<file path="config.mk">
export PLATFORM = asap7
export DESIGN_NAME = load_store_unit_flat
export DESIGN_NICKNAME = d
export VERILOG_FILES = /design/src/rtl/load_store_unit_if.sv /design/src/rtl/load_store_unit.sv /design/src/flat_wrapper.sv
export SDC_FILE = /design/constraint.sdc
export NUM_CORES = 1
export LEC_CHECK = 0
export BUFFER_PORTS_ARGS = -buffer_cell BUFx3_ASAP7_75t_R
export CORE_ASPECT_RATIO = 0.9
export CORE_UTILIZATION = 50
export CORNER = WC
export CTS_BUF_LIST = BUFx2_ASAP7_75t_R
export CTS_CLUSTER_DIAMETER = 40
export DETAILED_ROUTE_END_ITERATION = 16
export PLACE_DENSITY = 0.85
export SLEW_MARGIN = 10
export SYNTH_ARGS = -nofsm -noshare
export SYNTH_HDL_FRONTEND = slang
export SYNTH_SLANG_ARGS = --single-unit
</file>
<file path="constraint.sdc">
# times in ps, capacitances in fF
create_clock -name clk -period 380 [get_ports clk]
set_clock_uncertainty 5 [all_clocks]
set_input_delay 19 -clock clk [delete_from_list [all_inputs] [get_ports clk]]
set_output_delay 19 -clock clk [all_outputs]
set_load 2 [all_outputs]
</file>
<file path="src/rtl/load_store_unit_if.sv">
// Bundle of the request/response handshake and the datamem word port
// used by load_store_unit. The slave modport is the LSU's view; the
// master modport is the environment (execute stage plus datamem).
interface load_store_unit_if;
    logic        req_valid;
    logic        req_ready;
    logic        req_store;
    logic [1:0]  req_size;
    logic        req_signed;
    logic [31:0] req_addr;
    logic [31:0] req_wdata;
    logic        rsp_valid;
    logic [31:0] rsp_rdata;
    logic        rsp_err;
    logic        mem_we;
    logic [31:0] mem_addr;
    logic [31:0] mem_wdata;
    logic [31:0] mem_rdata;

    modport slave (
        input  req_valid, req_store, req_size, req_signed, req_addr, req_wdata, mem_rdata,
        output req_ready, rsp_valid, rsp_rdata, rsp_err, mem_we, mem_addr, mem_wdata
    );

    modport master (
        output req_valid, req_store, req_size, req_signed, req_addr, req_wdata, mem_rdata,
        input  req_ready, rsp_valid, rsp_rdata, rsp_err, mem_we, mem_addr, mem_wdata
    );
endinterface

</file>
<file path="src/rtl/load_store_unit.sv">
// load_store_unit: byte/half/word loads and stores onto a word-addressed
// datamem. Sub-word stores use read-modify-write; loads are lane-extracted
// and sign/zero extended (little-endian). All outputs are registered.
// Optional feature macro: LSU_ERR_CHECK_EN (alignment, size and range
// checking with rsp_err). Without it misaligned accesses are aligned down,
// size 11 acts as word and rsp_err stays 0.
module load_store_unit #(
    parameter int MEM_DEPTH = 128
) (
    input logic               clk,
    input logic               reset_n,
    load_store_unit_if.slave  bus
);

    typedef enum logic [1:0] {IDLE, RD, WR, RESP} state_t;

    localparam logic [1:0] SIZE_BYTE = 2'b00;
    localparam logic [1:0] SIZE_HALF = 2'b01;
    localparam logic [1:0] SIZE_WORD = 2'b10;

    state_t      state, state_next;

    logic        lat_store;
    logic [1:0]  lat_size;
    logic        lat_signed;
    logic [1:0]  lat_lane;
    logic [15:0] lat_wdata;

    logic        ready_q, ready_next;
    logic        rsp_valid_q, rsp_valid_next;
    logic [31:0] rsp_rdata_q, rsp_rdata_next;
    logic        rsp_err_q, rsp_err_next;
    logic        mem_we_q, mem_we_next;
    logic [31:0] mem_addr_q, mem_addr_next;
    logic [31:0] mem_wdata_q, mem_wdata_next;

    logic        accept;
    logic [1:0]  size_eff;
    logic        req_err;

    assign accept = bus.req_valid & ready_q;

`ifdef LSU_ERR_CHECK_EN
    assign size_eff = bus.req_size;
    assign req_err  = (bus.req_size == 2'b11)
                    | ((bus.req_size == SIZE_HALF) & bus.req_addr[0])
                    | ((bus.req_size == SIZE_WORD) & (bus.req_addr[1:0] != 2'b00))
                    | ({2'b00, bus.req_addr[31:2]} >= $unsigned(MEM_DEPTH));
`else
    assign size_eff = (bus.req_size == 2'b11) ? SIZE_WORD : bus.req_size;
    assign req_err  = 1'b0;
`endif

    // Pick the addressed lane out of a memory word and extend it to 32 bits.
    function automatic logic [31:0] extract(input logic [31:0] word, input logic [1:0] size,
                                            input logic [1:0] lane, input logic sgn);
        logic [31:0] shifted;
        logic [15:0] half;
        shifted = word >> {lane, 3'b000};
        half    = lane[1] ? word[31:16] : word[15:0];
        case (size)
            SIZE_BYTE: extract = {{24{sgn & shifted[7]}}, shifted[7:0]};
            SIZE_HALF: extract = {{16{sgn & half[15]}}, half};
            default:   extract = word;
        endcase
    endfunction

    // Replace only the addressed byte/half lane of the word that was read.
    function automatic logic [31:0] merge(input logic [31:0] word, input logic [1:0] size,
                                          input logic [1:0] lane, input logic [15:0] wdata);
        logic [31:0] mask;
        logic [31:0] data;
        if (size == SIZE_BYTE) begin
            mask = 32'h0000_00FF << {lane, 3'b000};
            data = {24'h0, wdata[7:0]} << {lane, 3'b000};
        end else begin
            mask = 32'h0000_FFFF << {lane[1], 4'b0000};
            data = {16'h0, wdata} << {lane[1], 4'b0000};
        end
        merge = (word & ~mask) | (data & mask);
    endfunction

    // State register; reset aborts any in-flight access straight to IDLE.
    always_ff @(posedge clk or negedge reset_n) begin
        if (!reset_n) state <= IDLE;
        else          state <= state_next;
    end

    // Capture the request fields needed after acceptance.
    always_ff @(posedge clk or negedge reset_n) begin
        if (!reset_n) begin
            lat_store  <= 1'b0;
            lat_size   <= SIZE_BYTE;
            lat_signed <= 1'b0;
            lat_lane   <= 2'b00;
            lat_wdata  <= 16'h0;
        end else if (accept) begin
            lat_store  <= bus.req_store;
            lat_size   <= size_eff;
            lat_signed <= bus.req_signed;
            lat_lane   <= bus.req_addr[1:0];
            lat_wdata  <= bus.req_wdata[15:0];
        end
    end

    // Next state and next registered outputs; outputs describe the state being entered.
    always_comb begin
        state_next     = state;
        ready_next     = 1'b0;
        rsp_valid_next = 1'b0;
        rsp_rdata_next = 32'h0;
        rsp_err_next   = 1'b0;
        mem_we_next    = 1'b0;
        mem_addr_next  = mem_addr_q;
        mem_wdata_next = mem_wdata_q;
        case (state)
            IDLE: begin
                if (accept) begin
                    mem_addr_next = {2'b00, bus.req_addr[31:2]};
                    if (req_err) begin
                        state_next     = RESP;
                        rsp_valid_next = 1'b1;
                        rsp_err_next   = 1'b1;
                    end else if (bus.req_store && size_eff == SIZE_WORD) begin
                        state_next     = WR;
                        mem_we_next    = 1'b1;
                        mem_wdata_next = bus.req_wdata;
                    end else begin
                        state_next = RD;
                    end
                end else begin
                    ready_next = 1'b1;
                end
            end
            RD: begin
                if (lat_store) begin
                    state_next     = WR;
                    mem_we_next    = 1'b1;
                    mem_wdata_next = merge(bus.mem_rdata, lat_size, lat_lane, lat_wdata);
                end else begin
                    state_next     = RESP;
                    rsp_valid_next = 1'b1;
                    rsp_rdata_next = extract(bus.mem_rdata, lat_size, lat_lane, lat_signed);
                end
            end
            WR: begin
                state_next     = RESP;
                rsp_valid_next = 1'b1;
            end
            RESP: begin
                state_next = IDLE;
                ready_next = 1'b1;
            end
            default: begin
                state_next = IDLE;
                ready_next = 1'b1;
            end
        endcase
    end

    // Output registers; mem_we falls asynchronously with reset.
    always_ff @(posedge clk or negedge reset_n) begin
        if (!reset_n) begin
            ready_q     <= 1'b1;
            rsp_valid_q <= 1'b0;
            rsp_rdata_q <= 32'h0;
            rsp_err_q   <= 1'b0;
            mem_we_q    <= 1'b0;
            mem_addr_q  <= 32'h0;
            mem_wdata_q <= 32'h0;
        end else begin
            ready_q     <= ready_next;
            rsp_valid_q <= rsp_valid_next;
            rsp_rdata_q <= rsp_rdata_next;
            rsp_err_q   <= rsp_err_next;
            mem_we_q    <= mem_we_next;
            mem_addr_q  <= mem_addr_next;
            mem_wdata_q <= mem_wdata_next;
        end
    end

    assign bus.req_ready = ready_q;
    assign bus.rsp_valid = rsp_valid_q;
    assign bus.rsp_rdata = rsp_rdata_q;
    assign bus.rsp_err   = rsp_err_q;
    assign bus.mem_we    = mem_we_q;
    assign bus.mem_addr  = mem_addr_q;
    assign bus.mem_wdata = mem_wdata_q;

endmodule

</file>
<file path="src/flat_wrapper.sv">
// flat-port wrapper written by rule: the top's interface ports become plain ports
module load_store_unit_flat 
#(
    parameter int MEM_DEPTH = 128
)
  (clk, reset_n, bus_req_valid, bus_req_store, bus_req_size, bus_req_signed, bus_req_addr, bus_req_wdata, bus_mem_rdata, bus_req_ready, bus_rsp_valid, bus_rsp_rdata, bus_rsp_err, bus_mem_we, bus_mem_addr, bus_mem_wdata);
  load_store_unit_if bus_i ();
  input logic clk;
  input logic reset_n;
  input wire logic [$bits(bus_i.req_valid)-1:0] bus_req_valid;
  input wire logic [$bits(bus_i.req_store)-1:0] bus_req_store;
  input wire logic [$bits(bus_i.req_size)-1:0] bus_req_size;
  input wire logic [$bits(bus_i.req_signed)-1:0] bus_req_signed;
  input wire logic [$bits(bus_i.req_addr)-1:0] bus_req_addr;
  input wire logic [$bits(bus_i.req_wdata)-1:0] bus_req_wdata;
  input wire logic [$bits(bus_i.mem_rdata)-1:0] bus_mem_rdata;
  output wire logic [$bits(bus_i.req_ready)-1:0] bus_req_ready;
  output wire logic [$bits(bus_i.rsp_valid)-1:0] bus_rsp_valid;
  output wire logic [$bits(bus_i.rsp_rdata)-1:0] bus_rsp_rdata;
  output wire logic [$bits(bus_i.rsp_err)-1:0] bus_rsp_err;
  output wire logic [$bits(bus_i.mem_we)-1:0] bus_mem_we;
  output wire logic [$bits(bus_i.mem_addr)-1:0] bus_mem_addr;
  output wire logic [$bits(bus_i.mem_wdata)-1:0] bus_mem_wdata;
  assign bus_i.req_valid = bus_req_valid;
  assign bus_i.req_store = bus_req_store;
  assign bus_i.req_size = bus_req_size;
  assign bus_i.req_signed = bus_req_signed;
  assign bus_i.req_addr = bus_req_addr;
  assign bus_i.req_wdata = bus_req_wdata;
  assign bus_i.mem_rdata = bus_mem_rdata;
  assign bus_req_ready = bus_i.req_ready;
  assign bus_rsp_valid = bus_i.rsp_valid;
  assign bus_rsp_rdata = bus_i.rsp_rdata;
  assign bus_rsp_err = bus_i.rsp_err;
  assign bus_mem_we = bus_i.mem_we;
  assign bus_mem_addr = bus_i.mem_addr;
  assign bus_mem_wdata = bus_i.mem_wdata;
  load_store_unit #(.MEM_DEPTH(MEM_DEPTH)) u_core (.clk(clk), .reset_n(reset_n), .bus(bus_i));
endmodule
</file>
==> metrics.yaml, run 1 <==
drt:
  wl_um: 3860
  first_iter_violations: 376
  drcViolationCount: 0
  vias: 11535
  wl_m3_um: 1910
  wl_m4_um: 640
  m2_length_um: 1010
  viasPerCell: 7.24
  wl_per_cell_um: 2.42
  drt_pass1_iterations: 4
  postRouteAntennaNets: 0
grt:
  top_usage_layer: "M2"
  grt_usage_pct: 13.9
  grt_pass1_vias: 9189
  use_m4_pct: 3.85
  grt_pass1_wl_um: 4750
  grt_max_degree: 45
  grt_overflow: 0
  m3_usage_pct: 29.2
  grt.m2_usage_pct: 29.5
power_and_ir_drop:
  power_mw: 1.92
  leakagePower_nw: 1730
  irDropWorstVdd_v: 0.00440
  pwr_density_cell_mw_per_mm2: 12000
floorplan:
  io_pins: 203
  die_width_um: 17.2
  initial_utilization_pct: 50.8
  fp.coreArea_um2: 204
  die_y_um: 15.7
  die-area_um2: 269
  std_cell_rows: 50
timing:
  fmax_ghz: 2.47
  fin_crit_sh_pct: 107
  fin_ws_ps: -25.5
  min_period_ps: 406
  worst_pin_slew_ps: 150
  maxSlewHeadroom_pct: 53.1
  finalHoldViolCount: 0
  finalMaxSlewViolations: 0
  finalSetupViolCount: 52
  rsz0062_at_grt: "true"
yosys:
  ys_warn_count: 1
  synth-seq-cells: 121
  syn_inst: 763
  avgSynthCellArea_um2: 0.136
  yosys.cell_types.count: 39
  netlist_area_um2: 104
  synth_largest_area_cell: "DFFASRHQNx1"
  synth_top_flop_cell: "DFFASRHQNx1"
  yosys-top-cells-area: "DFFASRHQNx1 44%, AO21x1 8.1%, INVx1 6.3%"
  seq_area_frac_synth_pct: 44.2
  synth_top_area_share_pct: 44.2
  synthArstFlopShare_pct: 100
critical_path:
  critPathRequiredTime_ps: 468
  cp-start-kind: "flop"
  worstPathMaxFanout: 17
  path_cells: "BUFx3 -> NAND2x1 -> BUFx6f -> AOI211x1 -> AOI211x1"
  arrival_ps: 494
  crit_path_frequent_cell: "AOI211x1"
  path_class: "reg2reg"
  crit_slowest_cell: "DFFASRHQNx1"
  end_kind: "flop"
  cpPeakStageDelay_ps: 136
cells_and_area:
  layout_common_cells: "438 x BUFx2, 206 x BUFx3, 149 x INVx1"
  n_antenna_cell: 0
  nets: 1584
  n_fill_cell: 735
  drive_gt1_share_pct: 52.1
  final_area_um2: 161
  final_common_cell: "BUFx2"
  syn2layout_area_growth_pct: 55.2
cts:
  clk_pin_slew_worst_paths_ps: 60
  cts_tree: "done"
  clock_sink_count: 121
  clock_latency_ps: 131
  cts-buffers-inserted: 17
  root_buffer: "BUFx2"
  cts-htree-levels: 4
  clock_path_buffers: 2
placement:
  io_buffers: 199
  dp_hpwl_um: 1990
  routabilityCongestion: 0.632
  dpl_cell_area_um2: 129
outcome:
  status: "finished, violations left"
  violations: "setup timing"
run:
  cap_violations: 0
hold_path:
  hold_path_class: "in2reg"
-- state kept, by name, summed over array words and instances (netlist names) --
register and cells:
u_core.bus.mem_wdata 32, u_core.bus.rsp_rdata 32, u_core.bus.mem_addr 30, u_core.lat_wdata 16, u_core.lat_lane 2, u_core.lat_size 2, u_core.state 2, u_core.bus.mem_we 1
u_core.bus.req_ready 1, u_core.bus.rsp_valid 1, u_core.lat_signed 1, u_core.lat_store 1
-- final cells by class --
| cell class | instances | area, um2 | share of cell area (%) |
|---|---|---|---|
| well taps | 100 | 2.92 | 1.81 |
| multi-input cells | 411 | 44.9 | 27.9 |
| clock inverters | 13 | 0.991 | 0.616 |
| clock buffers | 19 | 1.39 | 0.861 |
| inverters | 154 | 6.85 | 4.26 |
| repair buffers | 652 | 52.5 | 32.7 |
| tie cells | 124 | 5.42 | 3.37 |
| flip-flops and latches | 121 | 45.9 | 28.5 |
-- metal layers --
metal / share of wire (%) / up-vias
M1: - / 3870
M2: 26 / 5762
M3: 50 / 1572
M4: 17 / 317
M5: 7.7 / 12
M6: 0.078 / 2
M7: 0 / -
-- path summary, 6_finish.rpt --
check	startpoint	endpoint	slack, ps	cells after the start
setup / recovery	u_core.lat_size[1]$_DFFE_PN0P_	u_core.bus.rsp_rdata[4]$_DFF_PN0_	-26	5
hold / removal	bus_mem_rdata[23]	u_core.bus.mem_wdata[23]$_DFFE_PN0P_	6	6
setup reg to reg	u_core.lat_size[1]$_DFFE_PN0P_	u_core.bus.rsp_rdata[4]$_DFF_PN0_	-26	5
hold reg to reg	u_core.bus.mem_wdata[9]$_DFFE_PN0P_	u_core.bus.mem_wdata[9]$_DFFE_PN0P_	78	1
max in group asynchronous	reset_n	u_core.bus.rsp_rdata[12]$_DFF_PN0_	200	7
min in group asynchronous	reset_n	u_core.lat_wdata[12]$_DFFE_PN0P_	15	6
-- critical path, delay by kind of cell, from the launching register on --
kind	cells	cell delay, ps
simple gates	1	43
compound gates	2	71
buf+inv	2	110
flops	1	136
-- synthesized netlist by cell type (all sizes together) (5+ instances only) --
master     instances
AND2              19
AND3              39
AND4              15
AO21              97
AO22              16
AOI21              7
AOI211            15
AOI221            20
BUF               76
DFFASRHQN        121
INV              154
NAND2             14
NOR2              53
OA21              19
OA211             35
OAI22             22
OR2                5
OR3               11
OR4               11
-- where the power goes --
part / total (mW) / switching [mW] / internal [mW]
sequential: 0.556 / 0.107 / 0.449
clock: 0.175 / 0.124 / 0.0511
combinational: 1.19 / 0.596 / 0.596
-- timing repair --
item / 4_1_cts / 5_1_grt
hold endpoints to repair: 241 / 99
setup endpoints to repair: 17 / 58
pin swaps: 1 / 5
cloned: 0 / 3
hold buffers: 240 / 148
setup buffers: 0 / 9
-- cell families after synthesis --
group                  after synthesis  share of synthesized area, %
AOI/OAI and AO/OA                  238                          27.7
DFF                                121                          44.2
and+or+nand+nor                    172                          15.2
other                                2                        0.0844
buffers and inverters              230                          12.8
-- stage by stage --
step / utilization [%] / TNS [ps] / hold WS, ps / instances / setup slack (ps)
4_1_cts: 72.8 / 0 / -71.5 / 1434 / 0.397
3_3_place_gp: 63.0 / 0 / 44.8 / 1162 / 12.1
3_5_place_dp: 63.0 / 0 / 45.2 / 1162 / 6.04
5_1_grt: 78.8 / -421 / 1.58 / 1594 / -28.7
2_1_floorplan: - / 0 / -28.8 / 885 / 0.791
6_report: 78.8 / -366 / 6.48 / 1594 / -25.5
Power figures use the tool's default switching activity.
==> run 2, diff against run 1 <==
- CORE_UTILIZATION: 50 -> 51
- HOLD_SLACK_MARGIN: default -> 5.0
- PLACE_DENSITY: 0.85 -> 0.87
==> run 2 against run 1 <==
Against the previous run: the run still ends with setup timing unresolved; total power shrank 0.94%; sequential power increased by 1%; combinational power about the same; hold slack better by 3.2 ps; utilization up 3.9 points; worst setup slack improved by 9.0 ps; via count increased by 5.2%; clock power hardly changed; non-clock buffer count grew 38; final cell count up 2.3%; die area shrank 1.7%; critical endpoint is now u_core.bus.rsp_rdata[12]$_DFF_PN0_; largest cell class unchanged.
==> metrics.yaml, run 2 (synthesis results as in run 1) <==
hold_path:
  hold-path-endpoint: "u_core.bus.mem_addr[22]$_DFFE_PN0P_"
  hold_path_class: "in2reg"
  min_from: "bus_req_addr[24]"
  min_path_cells: 6  # unchanged
critical_path:
  critPathRequiredTime_ps: 480  # +12 ps
  worstPathMaxFanout: 25  # +8
  worstRegToRegCells: 6  # +1
  r2r_setup_slack_ps: -17  # +9 ps
  path_class: "reg2reg"
  timing.rr.start: "u_core.state[0]$_DFFE_PN0P_"
  cp-start-kind: "flop"
  timing.rr.end: "u_core.bus.rsp_rdata[12]$_DFF_PN0_"
  arrival_ps: 496  # +3 ps
  end_kind: "flop"
  critPathLaunch: "u_core.state[0]$_DFFE_PN0P_"
drt:
  vias: 12131  # +5.2%
  drcViolationCount: 0  # unchanged
  viasPerCell: 7.44  # +2.8%
  wl_per_cell_um: 2.62  # +8.1%
  drt_pass1_iterations: 4  # unchanged
  wl_um: 4270  # +11%
  first_iter_violations: 464  # +23%
  postRouteAntennaNets: 0  # unchanged
cells_and_area:
  nets: 1623  # +2.5%
  final_util_pct: 82.7  # +3.9 points
  n_antenna_cell: 0  # unchanged
  syn2layout_area_growth_pct: 57.8
  final_area_um2: 164  # +1.7%
  multi_input_area_um2: 45.1  # +0.52%
  final_common_cell: "BUFx2"
  final-seq-area_um2: 45.9  # unchanged
  drive_gt1_share_pct: 53.5  # +1.3 points
  layout_common_cells: "476 x BUFx2, 210 x BUFx3, 148 x INVx1"
  n_fill_cell: 610  # -17%
grt:
  grt_usage_pct: 15.0  # +1.1 points
  grt_max_degree: 50  # +11%
  grt_overflow: 0  # unchanged
  grt_pass1_wl_um: 4990  # +5.0%
  grt_pass1_vias: 9361  # +1.9%
cts:
  clk_pin_slew_worst_paths_ps: 72  # +12 ps
  clock_sink_count: 121  # unchanged
  cts_tree: "done"
  clock_latency_ps: 133  # +2 ps
  clock_path_buffers: 2  # unchanged
  cts-buffers-inserted: 17  # unchanged
  cts-htree-levels: 4  # unchanged
  root_buffer: "BUFx2"
placement:
  dp_hpwl_um: 2020  # +1.4%
  pre_cts_slack_ps: -6.15  # -12.2 ps
  io_buffers: 199  # unchanged
  routabilityCongestion: 0.603  # -4.7%
  dpl_cell_area_um2: 127  # -0.82%
floorplan:
  initial_utilization_pct: 52.4  # +1.6 points
  std_cell_rows: 49  # -2.0%
  io_pins: 203  # unchanged
  die-area_um2: 264  # -1.7%
  fp.coreArea_um2: 198  # -3.1%
  die_y_um: 15.5  # -0.86%
  die_width_um: 17.0  # -0.87%
timing:
  finalMaxSlewViolations: 0  # unchanged
  worst_pin_slew_ps: 130  # -19.9 ps
  fmax_ghz: 2.52  # +2.3%
  finalHoldViolCount: 0  # unchanged
  rsz0062_at_grt: "true"
  holdWs_ps: 9.68  # +3.20 ps
  maxSlewHeadroom_pct: 59.3  # +6.2 points
  finalSetupViolCount: 44  # -15%
  min_period_ps: 397  # -8.97 ps
  fin_ws_ps: -16.5  # +8.97 ps
  fin_crit_sh_pct: 104  # -2.4 points
power_and_ir_drop:
  p_comb_share_pct: 61.2  # -0.8 points
  leakagePower_nw: 1760  # +1.9%
  p_clk_share_pct: 9.2  # about the same
  p_int_mw: 1.06  # -3.1%
  power_mw: 1.91  # -0.94%
  pwr_density_cell_mw_per_mm2: 11700  # -2.6%
  netSwitchingFraction_pct: 44.2  # +1.2 points
  irDropWorstVdd_v: 0.00475  # +7.9%
  power.switching_mw: 0.843  # +1.9%
  seqPwrFrac_pct: 29.5  # +0.6 points
outcome:
  status: "finished, violations left"
  violations: "setup timing"
run:
  cap_violations: 0  # unchanged
[run 2: cell count changes in the layout (fill, tap and decap cells not counted), sizes merged]
cell  before  now
BUF      671  708
INV      167  168
AND2      19   20
[run 2: worst max path at each step]
stage	end	slack, ps	cells after the start
final	u_core.bus.rsp_rdata[12]$_DFF_PN0_	-17	6
after global routing	u_core.bus.mem_wdata[16]$_DFFE_PN0P_	-20	5
after CTS	u_core.bus.mem_wdata[24]$_DFFE_PN0P_	-1	4
after detailed placement	u_core.bus.mem_wdata[30]$_DFFE_PN0P_	-6	4
after global placement	u_core.bus.mem_wdata[24]$_DFFE_PN0P_	1	4
after floorplan	u_core.bus.rsp_rdata[30]$_DFF_PN0_	0.8	7
[run 2: timing repair]
action / CTS / global route
hold endpoints to repair: 241 / 109
hold buffers: 239 / 191
endpoints found under the setup margin: 46 / 61
pin swaps: 0 / 7
setup buffers: 9 / 6
gates cloned: 1 / 4
[run 2: metal layers]
metal | GRT usage (%) | wire (um)
M3 | 30.9 | 2070
M7 | 0 | 22
M6 | 0 | 31
M2 | 31.0 | 1010
M4 | 4.91 | 754
M5 | 6.93 | 389
[run 2: per-stage QoR]
step                      instances  TNS (ps)
after floorplan                 885         0
after global placement         1149         0
after detailed placement       1149     -9.81
after CTS                      1430     -1.83
after global routing           1631      -557
final                          1631      -334
[run 2: layout make-up]
| cell class | count | area share, % |
|---|---|---|
| clock inverter | 14 | 0.650 |
| clock buffer | 18 | 0.802 |
| tap | 98 | 1.75 |
| sequential | 121 | 28.0 |
| multi-input combinational | 412 | 27.6 |
| inverter | 154 | 4.20 |
| tie | 124 | 3.31 |
| timing repair buffer | 690 | 33.7 |
[run 2: critical path: stages (launching register included)]
cell and delay, ps:
DFFASRHQNx1 123, INVx2 29, BUFx6f 31, AND3x1 48
BUFx6f 45, OA21x2 44, OA21x2 35
[run 2: power groups by stage]
stage,combinational (mW),clock [mW],sequential (mW)
3_3_place_gp,0.936,0,0.552
2_1_floorplan,0.711,0,0.531
4_1_cts,1.04,0.167,0.546
5_1_grt,1.19,0.182,0.565
3_5_place_dp,0.948,0,0.554
6_report,1.17,0.176,0.563
